File: config.mk
export PLATFORM = ihp-sg13g2
export DESIGN_NAME = f_accum_reduce
export DESIGN_NICKNAME = d
export VERILOG_FILES = /design/src/rtl/f_accum_pkg.sv /design/src/rtl/f_sm_compare.sv /design/src/rtl/f_accum_reduce.sv
export SDC_FILE = /design/constraint.sdc
export NUM_CORES = 1
export LEC_CHECK = 0
export ABC_AREA = 1
export ABC_CLOCK_PERIOD_IN_PS = 4900
export BUFFER_PORTS_ARGS = -buffer_cell sg13g2_buf_2
export CORE_ASPECT_RATIO = 1.25
export CORE_MARGIN = 20
export CORE_UTILIZATION = 45
export CTS_CLUSTER_DIAMETER = 60
export DETAILED_ROUTE_END_ITERATION = 12
export PLACE_DENSITY = 0.69
export SLEW_MARGIN = 0
export SYNTH_ARGS = -nofsm -noshare
export SYNTH_HDL_FRONTEND = slang
export SYNTH_HIERARCHICAL = 1
export SYNTH_SLANG_ARGS = --single-unit
File: constraint.sdc
create_clock -name clk -period 4.9 [get_ports clk]
set_input_delay 0.245 -clock clk [delete_from_list [all_inputs] [get_ports clk]]
set_output_delay 0.245 -clock clk [all_outputs]
set_load 0.01 [all_outputs]
File: src/rtl/f_accum_pkg.sv
// Shared definitions for the float reduction / ordering units.
// Floats are ordered as sign-magnitude words. NaN and Inf are ordered by
// their bit patterns like any other value.
package f_accum_pkg;

  localparam logic [1:0] MODE_MAX    = 2'd0;
  localparam logic [1:0] MODE_MIN    = 2'd1;
  localparam logic [1:0] MODE_ABSMAX = 2'd2;

  // Strict "a > b" under the sign-magnitude total order for a w-bit word.
  // Any positive value beats any negative value, so +0 beats -0.
  // With equal signs, larger magnitude wins among positives.
  // With equal signs, smaller magnitude wins among negatives.
  function automatic logic sm_gt(input logic [63:0] a,
                                 input logic [63:0] b,
                                 input int unsigned w);
    logic [63:0] sign_bit;
    logic [63:0] mag_mask;
    logic        sa;
    logic        sb;
    logic [63:0] ma;
    logic [63:0] mb;
    logic        res;
    sign_bit = 64'd1 << (w - 1);
    mag_mask = sign_bit - 64'd1;
    sa       = |(a & sign_bit);
    sb       = |(b & sign_bit);
    ma       = a & mag_mask;
    mb       = b & mag_mask;
    if (sa != sb) begin
      res = !sa;
    end else if (!sa) begin
      res = (ma > mb);
    end else begin
      res = (ma < mb);
    end
    return res;
  endfunction

endpackage

File: src/rtl/f_sm_compare.sv
// Combinational float comparator.
// gt_o is high when a_i strictly beats b_i under mode_i. Because the test is
// strict, a tie leaves the incumbent in place.
// Mode 3 is reserved and orders like MAX.
module f_sm_compare
  import f_accum_pkg::*;
#(
  parameter int DATA_W = 32
) (
  input  logic [DATA_W-1:0] a_i,
  input  logic [DATA_W-1:0] b_i,
  input  logic [1:0]        mode_i,
  output logic              gt_o
);

  // Select the ordering rule for the current mode.
  always_comb begin
    gt_o = 1'b0;
    case (mode_i)
      MODE_MIN:    gt_o = sm_gt(64'(b_i), 64'(a_i), DATA_W);
      MODE_ABSMAX: gt_o = (a_i[DATA_W-2:0] > b_i[DATA_W-2:0]);
      default:     gt_o = sm_gt(64'(a_i), 64'(b_i), DATA_W);
    endcase
  end

endmodule

File: src/rtl/f_accum_reduce.sv
// Windowed float reduction unit: MAX / MIN / ABS-MAX of a float stream over
// windows of strideMinusOne+1 elements.
// out1 carries the in-window index of the selected element. outValid flags
// the cycle in which a finished window sits on out0/out1.
module f_accum_reduce
  import f_accum_pkg::*;
#(
  parameter int DATA_W   = 32,
  parameter int STRIDE_W = 16,
  parameter int DELAY_W  = 7,
  parameter int IDX_W    = 16
) (
  input  logic                clk,
  input  logic                rst,
  input  logic                run,
  input  logic                running,
  input  logic [STRIDE_W-1:0] strideMinusOne,
  input  logic [1:0]          mode,
  input  logic [DATA_W-1:0]   in0,
  input  logic [DELAY_W-1:0]  delay0,
  output logic [DATA_W-1:0]   out0,
  output logic [IDX_W-1:0]    out1,
  output logic                outValid
);

  // The delay counter holds both the start delay and the window length.
  localparam int CNT_W = (STRIDE_W > DELAY_W) ? STRIDE_W : DELAY_W;

  logic [CNT_W-1:0]  delay_q, delay_d;
  logic [DATA_W-1:0] stored_q, stored_d;
  logic [IDX_W-1:0]  idx_q, idx_d;
  logic [IDX_W-1:0]  count_q, count_d;
  logic [1:0]        mode_q, mode_d;
  logic              primed_q, primed_d;
  logic              valid_q, valid_d;

  logic store;
  logic better;
  logic last;

  assign store = (delay_q == '0);

  // better: the incoming element beats the stored one under the latched mode.
  f_sm_compare #(
    .DATA_W (DATA_W)
  ) u_cmp (
    .a_i    (in0),
    .b_i    (stored_q),
    .mode_i (mode_q),
    .gt_o   (better)
  );

  // The final element of a window is absorbed this cycle. A window of one
  // element is always last. Warm-up elements before the first store are
  // never flagged.
  assign last = running && (primed_q || store) &&
                ((delay_q == CNT_W'(1)) ||
                 (store && (strideMinusOne == '0)));

  // Next state for the counters, the stored value and the flags.
  always_comb begin
    delay_d  = delay_q;
    stored_d = stored_q;
    idx_d    = idx_q;
    count_d  = count_q;
    mode_d   = mode_q;
    primed_d = primed_q;
    valid_d  = last;

    // The delay counter is free-running: it does not depend on running.
    if (run) begin
      delay_d = CNT_W'(delay0);
    end else if (!store) begin
      delay_d = delay_q - CNT_W'(1);
    end else begin
      delay_d = CNT_W'(strideMinusOne);
    end

    if (run) begin
      mode_d = mode;
    end

    if (run) begin
      primed_d = 1'b0;
    end else if (running && store) begin
      primed_d = 1'b1;
    end

    // Element bookkeeping only moves while the accelerator is running.
    if (running) begin
      if (store) begin
        count_d  = IDX_W'(1);
        stored_d = in0;
        idx_d    = '0;
      end else begin
        count_d = count_q + IDX_W'(1);
        if (better) begin
          stored_d = in0;
          idx_d    = count_q;
        end
      end
    end
  end

  // State registers with asynchronous reset.
  always_ff @(posedge clk or posedge rst) begin
    if (rst) begin
      delay_q  <= '0;
      stored_q <= '0;
      idx_q    <= '0;
      count_q  <= '0;
      mode_q   <= MODE_MAX;
      primed_q <= 1'b0;
      valid_q  <= 1'b0;
    end else begin
      delay_q  <= delay_d;
      stored_q <= stored_d;
      idx_q    <= idx_d;
      count_q  <= count_d;
      mode_q   <= mode_d;
      primed_q <= primed_d;
      valid_q  <= valid_d;
    end
  end

  assign out0     = stored_q;
  assign out1     = idx_q;
  assign outValid = valid_q;

endmodule

==> out/results.ini, run 1 <==
[floorplan]
die_w_um = 163
start_util_pct = 47.1
coreArea_um2 = 18000
num_rows = 39
floorplan.die_area_um2 = 31500
nWellTaps = 0
die_y_um = 194
ios = 110

[clocking]
tritoncts = built
clk_path_buf_depth = 2
clk_pin_slew_worst_paths_ps = 30
cts_buffers = 17
htreeDepth = 4
cts_resized = 0
cts_hold_buf = 0
cts_setup_buffers = 0
cts.sink_count = 84
cts-root-buf = buf_8
clkLatencyLatePin_ps = 290

[place]
place_congestion = 0.535
hpwlAfterDp_um = 13600
dp.cells = 739
numPortBuffers = 109
place_area_um2 = 9510

[timing]
hold_violations = 0
drv_fanout = 1
max_freq_mhz = 447
finalSetupViolations = 0
finalMaxSlewViolations = 0
timing.final.crit_share_pct = 45.6
min_period_ps = 2240
skew_ps = 4.20
max_slew_margin_pct = 87.5
worstMarginPinSlew_ps = 313
finalSetupTns_ps = 0
rsz0062_at_grt = no

[route]
drcViolationCount = 0
postRouteAntennaNets = 0
routedWlPerCell_um = 22.2
totalWireLength_um = 17100
via_per_inst = 5.48
routed-via-count = 4209
drt_pass1_iterations = 4
drt_iter0_markers = 179

[global_route]
grt_pass1_wl_um = 26900
overflow = 0
grt_max_degree = 17
antenna_found_initial = 0
grt_usage_pct = 7.52
grt_pass1_vias = 4241

[layout]
diodes = 0
syn2layout_area_growth_pct = 21.5
fin_nets = 819
final_cell_mix = 126 x nand2_1, 111 x inv_1, 109 x buf_2
final_common_cell = nand2_1
final_cell_count_no_fill = 768
post-route-util_pct = 57.2
final_area_um2 = 10300
layout-drive-gt1-share_pct = 19.9

[critical_path]
critPathLaunchType = flop
cp.arrival_ps = 2400
crit_path_max_fanout = 8
rr_endpoint = out0[9]
reg2reg_depth = 20
cp-end-kind = flop
r2r_start = out0[22]
r2r_slack_ps = 2660
required_ps = 5060
crit_type = reg2reg

[synth]
ys_seq_area_share_pct = 48.4
netlist-cell-type-count = 30
syn_avg_cell_area_um2 = 13.8
yosys_warnings = 4
synth-seq-cells = 84
synth_cells = 614
synthSimpleGateAreaFrac_pct = 29.5
synthMuxAreaShare_pct = 0.427
synth_area_um2 = 8500
synth_comb_area_leader = simple AND/OR/NAND/NOR gates
synth_xor_area_share_pct = 2.22
syn_nets = 675
synth_compound_area_share_pct = 10.2

[pwr]
total_power_w = 0.00284
power.density_nw_per_um2 = 275
internal_power_w = 0.00208
ir_drop_mv = 2.93
combPwrFrac_pct = 25.4
switchingPower_w = 0.000754
seq_power_share_pct = 49.3
p_leak_nw = 537
clkPwrFrac_pct = 25.3
p_sw_share_pct = 26.6

[run_status]
violations = fanout limit
status = finished with violations

[worst_hold_path]
hold_depth = 3
hold_path_end = delay_q[6]
min_path_type = in2reg
worstHoldStart = delay0[6]

[flow_run]
drv_cap = 0

power by group through the flow:
stage / Sequential [W] / Clock, W / Combinational [W]
after global routing: 0.00142 / 0.000764 / 0.000818
after detailed placement: 0.00141 / 0 / 0.000721
after floorplan: 0.00142 / 0 / 0.000446
after global placement: 0.00140 / 0 / 0.000712
after CTS: 0.00140 / 0.000735 / 0.000729
final: 0.00140 / 0.000719 / 0.000722
metal layers:
metal / routed length, µm / vias to the layer above / share of wire [%] / track usage (%)
Metal1: - / 2305 / - / -
Metal2: 9540 / 1842 / 56 / 19.6
Metal3: 7130 / 62 / 42 / 11.3
Metal4: 391 / 0 / 2.3 / 0.205
Metal5: 0 / - / 0 / 0
cells in the mapped netlist:
cell type	count	area [µm²]
and2_1	2	18.1
nand2_1	126	914
and3_1	6	76.2
nor3_1	20	181
xor2_1	1	14.5
nand2b_1	12	109
a21oi_1	23	209
buf_1	6	43.5
nand2_2	12	131
xnor2_1	12	174
nor2b_2	1	12.7
or2_1	3	27.2
nand3b_1	4	50.8
nor4_1	5	54.4
nor2_2	7	76.2
buf_2	6	54.4
dfrbpq_1	84	4120
nor3_2	1	16.3
inv_1	99	539
o21ai_1	67	608
nand2b_2	2	29.0
buf_8	5	118
nand3_1	30	272
mux2_1	2	36.3
nor2_1	55	399
or3_1	1	12.7
nor2b_1	10	90.7
a22oi_1	5	54.2
nand4_1	3	32.7
inv_2	4	29.0
cell families after synthesis:
kind of cell	count (synthesis)
compound gates	95
xor+xnor	13
buf+inv	120
flops	84
mux	2
simple gates	300
registers in the layout (all words and copies together) (netlist names):
register and cells:
mode_q 2, primed_q 1, out1 16, count_q 16, out0 32, delay_q 16
outValid 1
area by class of cell:
type,count,area (µm²)
fill,1029,7720
sequential,84,4120
multi-input combinational,410,3600
timing repair buffer,142,1230
clock buffer,17,749
inverter,103,568
clock inverter,12,65.3
worst max path at each step:
| stage | cells past startpoint | from | to |
|---|---|---|---|
| after floorplan | 1 | rst | count_q[0] |
| after global placement | 23 | in0[24] | out0[8] |
| after detailed placement | 22 | in0[22] | out0[9] |
| after CTS | 20 | out0[22] | out0[9] |
| after global routing | 20 | out0[22] | out0[7] |
| final | 20 | out0[22] | out0[9] |
critical path, stage by stage, from the launching register on:
cell and delay [ps]:
dfrbpq_1 220, nand2b_1 110, nand2_2 60, nor3_1 110
nor2b_2 170, nand3_1 130, a21oi_1 90, nor2_1 50
nand2_2 60, nand3_1 80, nand2_1 50, nand2_1 50
nand2_1 40, nand2_1 90, nand2_2 60, buf_1 160
buf_1 160, buf_1 170, buf_1 160, nand2_1 70
o21ai_1 40
per-stage QoR:
| stage | setup slack (ps) | hold slack [ps] |
|---|---|---|
| 6_report | 2660 | 116 |
| 5_1_grt | 2400 | 93.3 |
| 4_1_cts | 2660 | 94.3 |
| 3_5_place_dp | 2610 | 287 |
| 3_3_place_gp | 2700 | 284 |
| 2_1_floorplan | 2990 | 278 |
No activity file was read; power rests on OpenSTA's default activity.
==> inputs of run 2 (changes only) <==
--- a/config.mk
+++ b/config.mk
@@ -6,7 +6,7 @@
 export NUM_CORES = 1
 export LEC_CHECK = 0
 export ABC_AREA = 1
-export ABC_CLOCK_PERIOD_IN_PS = 4900
+export ABC_CLOCK_PERIOD_IN_PS = 2100
 export BUFFER_PORTS_ARGS = -buffer_cell sg13g2_buf_2
 export CORE_ASPECT_RATIO = 1.25
 export CORE_MARGIN = 20
==> constraint.sdc (replaced) <==
create_clock -name clk -period 2.1 [get_ports clk]
set_input_delay 0.105 -clock clk [delete_from_list [all_inputs] [get_ports clk]]
set_output_delay 0.105 -clock clk [all_outputs]
set_load 0.01 [all_outputs]
==> out/results.ini, run 2 (synthesized netlist as in run 1, its figures left out) <==
[pwr]
power.density_nw_per_um2 = 603  ; +120%
p_leak_nw = 508  ; -5.5%
total_power_w = 0.00674  ; +140%
ir_drop_mv = 6.55  ; +120%

[layout]
n_fill_cell = 963  ; -6.4%
final_common_cell = nand2_1
largest_reg_flops = 32  ; unchanged
fin_nets = 870  ; +6.2%
diodes = 0  ; unchanged
final_cell_mix = 126 x nand2_1, 114 x buf_2, 111 x inv_1
final_cell_count_no_fill = 819  ; +6.6%
multiInputGateArea_um2 = 3600  ; unchanged
syn2layout_area_growth_pct = 31.6
post-route-util_pct = 62.0  ; +4.8 points
regArea_um2 = 4120  ; unchanged
layout-drive-gt1-share_pct = 19.8  ; -0.14 points

[timing]
timing.final.crit_share_pct = 89.1
layout_setup_ws_ps = 229  ; -2440 ps
finalSetupTns_ps = 0  ; unchanged
finalSetupViolations = 0  ; unchanged
drv_fanout = 1  ; unchanged
min_period_ps = 1870
max_freq_mhz = 534
skew_ps = 11.8  ; +7.57 ps
max_slew_margin_pct = 87.3  ; -0.25 points
finalMaxSlewViolations = 0  ; unchanged
hold_violations = 0  ; unchanged
worstMarginPinSlew_ps = 319  ; +6.20 ps

[critical_path]
critPathLaunchType = primary input
rr_endpoint = out0[8]
crit_path_max_fanout = 8  ; unchanged
r2r_start = out0[20]
cp-end-kind = flop
crit_type = in2reg
cp.arrival_ps = 2030  ; -370 ps
required_ps = 2260  ; -2800 ps
r2r_slack_ps = 240  ; -2420 ps
reg2reg_depth = 19  ; -5.0%

[floorplan]
coreArea_um2 = 18000  ; unchanged
nWellTaps = 0  ; unchanged
die_y_um = 194  ; unchanged
num_rows = 39  ; unchanged
start_util_pct = 47.1  ; unchanged
die_w_um = 163  ; unchanged
ios = 110  ; unchanged
floorplan.die_area_um2 = 31500  ; unchanged

[global_route]
overflow = 0  ; unchanged
grt_pass1_wl_um = 27600  ; +2.6%
grt_max_degree = 17  ; unchanged
grt_usage_pct = 7.67  ; +0.15 points
grt_pass1_vias = 4463  ; +5.2%
antenna_found_initial = 0  ; unchanged

[worst_hold_path]
worstHoldStart = strideMinusOne[11]
hold_path_end = delay_q[11]
hold_depth = 3  ; unchanged
min_path_type = in2reg

[route]
routedWlPerCell_um = 21.4  ; -3.5%
drt_pass1_iterations = 4  ; unchanged
postRouteAntennaNets = 0  ; unchanged
drcViolationCount = 0  ; unchanged
via_per_inst = 5.42  ; -1.1%
totalWireLength_um = 17600  ; +2.9%
drt_iter0_markers = 254  ; +42%
routed-via-count = 4440  ; +5.5%

[clocking]
htreeDepth = 4  ; unchanged
cts-root-buf = buf_8
tritoncts = built
cts.sink_count = 84  ; unchanged
cts_buffers = 17  ; unchanged
clkLatencyLatePin_ps = 300  ; about the same
cts_setup_buffers = 0  ; unchanged
clk_path_buf_depth = 2  ; unchanged
clk_pin_slew_worst_paths_ps = 30  ; about the same

[run_status]
violations = fanout limit
status = finished with violations

[place]
dp.cells = 743  ; +0.54%
hpwlAfterDp_um = 13600  ; -0.16%
place_congestion = 0.527  ; -1.6%
numPortBuffers = 109  ; unchanged
pre_cts_slack_ps = 156  ; -2450 ps

[flow_run]
drv_cap = 0  ; unchanged

-- run 2: changes by cell type in the layout (fill, tap and decap cells not counted), sizes merged --
cell / delta
buf: +4
dlygate4sd3: +47
-- run 2: worst max-delay path by stage --
stage | slack (ps) | start | depth (start not counted) | endpoint
final | 230 | in0[19] | 21 | out0[8]
after global routing | -2 | in0[22] | 21 | out0[20]
after CTS | 130 | out0[20] | 19 | out0[1]
after detailed placement | 160 | out0[20] | 19 | out1[9]
after global placement | 200 | out0[22] | 18 | out0[1]
after floorplan | 330 | rst | 1 | count_q[0]
-- run 2: critical path: stages --
cell and delay, ps:
dlygate4sd3_1 360, buf_2 90, xnor2_1 90, nand2_1 90, nor2_2 80, nand2b_2 70
nor2_2 60, nand3_1 100, a21oi_1 90, nor2_1 50, nand2_2 60, nand3_1 70
nand2_1 50, nand2_1 40, nand2_1 40, nand2_1 90, nand2_2 90, buf_8 100
buf_1 160, nand2_1 80, o21ai_1 50
-- run 2: final cells by class --
cell class | count | share of cell area (%)
clock buffer | 17 | 6.70
inverter | 103 | 5.08
timing repair buffer | 193 | 18.7
sequential | 84 | 36.8
multi-input combinational | 410 | 32.2
clock inverter | 12 | 0.584
-- run 2: through the flow --
stage | hold slack [ps] | area [µm²]
2_1_floorplan | 204 | 8500
3_3_place_gp | 278 | 9590
3_5_place_dp | 277 | 9590
4_1_cts | 1.47 | 11200
5_1_grt | 0.495 | 11200
6_report | 8.37 | 11200
-- run 2: what timing repair did --
item                                    CTS  global route
hold endpoints to repair                 45             0
endpoints found under the setup margin    0            15
hold buffers                             47             0
resized for setup                         0             4
-- run 2: power breakdown --
part           internal [W]  total (W)  switching, W
Combinational      0.000826    0.00180      0.000969
Sequential          0.00297    0.00327      0.000293
Clock               0.00116    0.00168      0.000524
Total               0.00496    0.00674       0.00179
-- run 2: per-layer routing --
metal | vias up | GRT usage, % | wire, µm
Metal1 | 2409 | - | -
Metal4 | 0 | 0 | 350
Metal3 | 78 | 11.4 | 7320
Metal5 | - | 0 | 0
Metal2 | 1953 | 20.4 | 9890
==> inputs of run 3 (changes only) <==
--- a/config.mk
+++ b/config.mk
@@ -5,15 +5,16 @@
 export SDC_FILE = /design/constraint.sdc
 export NUM_CORES = 1
 export LEC_CHECK = 0
-export ABC_AREA = 1
+export ABC_AREA = 0
 export ABC_CLOCK_PERIOD_IN_PS = 2100
 export BUFFER_PORTS_ARGS = -buffer_cell sg13g2_buf_2
 export CORE_ASPECT_RATIO = 1.25
 export CORE_MARGIN = 20
 export CORE_UTILIZATION = 45
 export CTS_CLUSTER_DIAMETER = 60
+export CTS_CLUSTER_SIZE = 8
 export DETAILED_ROUTE_END_ITERATION = 12
-export PLACE_DENSITY = 0.69
+export PLACE_DENSITY = 0.68
 export SLEW_MARGIN = 0
 export SYNTH_ARGS = -nofsm -noshare
 export SYNTH_HDL_FRONTEND = slang
==> out/results.ini, run 3 <==
[critical_path]
cp-end-kind = flop
critPathLaunchType = flop
required_ps = 2270  ; about the same
crit_path_max_fanout = 6  ; -2
crit_type = reg2reg
cp.arrival_ps = 2370  ; +340 ps

[timing]
timing.final.crit_share_pct = 105  ; +16 points
drv_fanout = 1  ; unchanged
finalSetupViolations = 48  ; +48
min_period_ps = 2200  ; +329 ps
rsz0062_at_grt = yes
max_freq_mhz = 454  ; -15%
skew_ps = 6.48  ; -5.30 ps
worstMarginPinSlew_ps = 382  ; +62.8 ps
hold_violations = 0  ; unchanged
finalMaxSlewViolations = 0  ; unchanged
layout_setup_ws_ps = -100  ; -329 ps
max_slew_margin_pct = 84.8  ; -2.5 points
holdWs_ps = 20.4  ; +12.0 ps

[layout]
final_common_cell = buf_2
fin_nets = 1026  ; +18%
final_cell_mix = 121 x buf_2, 114 x buf_1, 105 x nand2_1
syn2layout_area_growth_pct = 28.4
diodes = 0  ; unchanged
n_fill_cell = 1256  ; +30%
post-route-util_pct = 59.1  ; -2.9 points
layout-drive-gt1-share_pct = 19.9  ; +0.12 points
largest_reg_flops = 32  ; unchanged

[clocking]
clk_path_buf_depth = 2  ; unchanged
clkLatencyLatePin_ps = 300  ; about the same
cts-root-buf = buf_8
htreeDepth = 4  ; unchanged
tritoncts = built
clk_pin_slew_worst_paths_ps = 30  ; about the same
cts.sink_count = 84  ; unchanged
cts_buffers = 17  ; unchanged

[pwr]
power.density_nw_per_um2 = 546  ; -9.4%
p_leak_nw = 654  ; +29%
total_power_w = 0.00727  ; +7.8%
ir_drop_mv = 19.5  ; +200%

[global_route]
grt_usage_pct = 8.99  ; +1.3 points
grt_pass1_vias = 5976  ; +34%
overflow = 0  ; unchanged
grt_max_degree = 17  ; unchanged
grt_pass1_wl_um = 39200  ; +42%
antenna_found_initial = 0  ; unchanged

[route]
wl_metal4_um = 1120  ; +220%
metal2Wirelength_um = 14000  ; +41%
postRouteAntennaNets = 0  ; unchanged
drt_iter0_markers = 456  ; +80%
routed-via-count = 6024  ; +36%
wl_metal3_um = 9640  ; +32%
totalWireLength_um = 24700  ; +41%
via_per_inst = 6.18  ; +14%
drcViolationCount = 0  ; unchanged
routedWlPerCell_um = 25.4  ; +18%
drt_pass1_iterations = 5  ; +1

[place]
place_congestion = 0.533  ; +1.2%
numPortBuffers = 109  ; unchanged
pre_cts_slack_ps = -202  ; -358 ps
hpwlAfterDp_um = 19300  ; +42%

[synth]
ys_seq_area_share_pct = 39.7  ; -8.7 points
netlist.top_cell.by_area = dfrbpq_1
ys_top_cells_by_count = 116 x nand2_1, 84 x dfrbpq_1, 50 x nor2b_1, 48 x a221oi_1, 42 x nand3_1
synth_top_area_share_pct = 39.7  ; -8.7 points
synth_ff_type = dfrbpq_1
yosysMostFrequentCell = nand2_1
synth-seq-cells = 84  ; unchanged
yosys_warnings = 4  ; unchanged
synth_cells = 736  ; +20%
syn_nets = 797  ; +18%
syn_avg_cell_area_um2 = 14.1  ; +1.8%
ys_top_cells_by_area = dfrbpq_1 40%, nand2_1 8.1%, a221oi_1 6.7%
netlist-cell-type-count = 34  ; +13%
synth_area_um2 = 10400  ; +22%

[run_status]
violations = fanout limit, setup timing
status = finished with violations

[floorplan]
start_util_pct = 46.1  ; -1.0 points
floorplan.die_area_um2 = 36900  ; +17%
ios = 110  ; unchanged
nWellTaps = 0  ; unchanged
coreArea_um2 = 22500  ; +25%
die_y_um = 210  ; +8.3%
die_w_um = 176  ; +7.9%
num_rows = 44  ; +13%

[flow_run]
drv_cap = 0  ; unchanged

[worst_hold_path]
min_path_type = in2reg

[run 3: cell types whose count changed after synthesis, moves of 13 or more]
cell and delta:
a221oi_1 +48, and2_1 +37, buf_1 +29, inv_1 -66, nand2b_1 +13, nand4_1 +17
nor2_1 -14, nor2b_1 +40, o21ai_1 -38, or3_1 +35
[run 3: where the power goes]
| part | internal, W | switching [W] | total (W) |
|---|---|---|---|
| clock network | 0.00116 | 0.000536 | 0.00169 |
| logic | 0.00134 | 0.00126 | 0.00260 |
| registers | 0.00270 | 0.000271 | 0.00298 |
[run 3: logic make-up (layout without fill, tap and decap cells)]
logic type                Yosys count  in the layout  share of synthesized area [%]
xor gates and xnor gates           31             31                           4.34
DFF                                84             84                           39.7
buffers and inverters              81            320                           5.51
muxes                               7              7                           1.22
and+or+nand+nor                   413            413                           36.0
AOI/OAI and AO/OA                 120            120                           13.3
[run 3: metal layers]
| layer | track usage (%) | share of wire (%) |
|---|---|---|
| Metal5 | 0 | 0 |
| Metal4 | 0.557 | 4.5 |
| Metal3 | 12.2 | 39 |
| Metal2 | 24.7 | 57 |
[run 3: timing repair]
item | 4_1_cts | 5_1_grt
endpoints found under the hold margin | 10 | 1
gates resized for setup | 52 | 2
hold buffers | 11 | 1
setup buffers | 13 | 1
pin swaps | 53 | 29
endpoints found under the setup margin | 48 | 48
[run 3: layout make-up]
type / count / area, µm² / area share, %
repair buffers: 258 / 2380 / 17.9
multi-input cells: 571 / 5810 / 43.6
clock buffers: 17 / 749 / 5.63
inverters: 33 / 180 / 1.35
clock inverters: 12 / 65.3 / 0.491
flip-flops and latches: 84 / 4130 / 31.0
[run 3: worst paths after layout]
path | from | end | slack [ps] | cells past startpoint
max in group asynchronous | rst | out0[18] | 1400 | 4
min in group asynchronous | rst | out0[4] | 150 | 2
max | out0[30] | out0[5] | -100 | 17
max reg2reg | out0[30] | out0[5] | -100 | 17
min reg2reg | out1[11] | out1[11] | 290 | 2
min | mode[1] | mode_q[1] | 20 | 2
[run 3: through the flow]
stage | cell area (µm²) | instances | setup TNS, ps
6_report | 13300 | 975 | -2650
5_1_grt | 13300 | 975 | -9460
4_1_cts | 13300 | 973 | -541
3_5_place_dp | 11900 | 920 | -6630
3_3_place_gp | 11900 | 920 | -310
2_1_floorplan | 10400 | 736 | -599
[run 3: critical path, stage by stage (launching register included)]
cell      delay (ps)
dfrbpq_2         200
buf_2             90
nor2b_2           50
nor4_1            50
a221oi_1         180
o21ai_1          130
o21ai_1          140
buf_2            120
nand2_2           60
a22oi_1           90
nand4_1          120
a221oi_1         220
buf_4            200
buf_8             90
buf_1             60
nor2b_1           40
a221oi_1         140
nand3_1          100
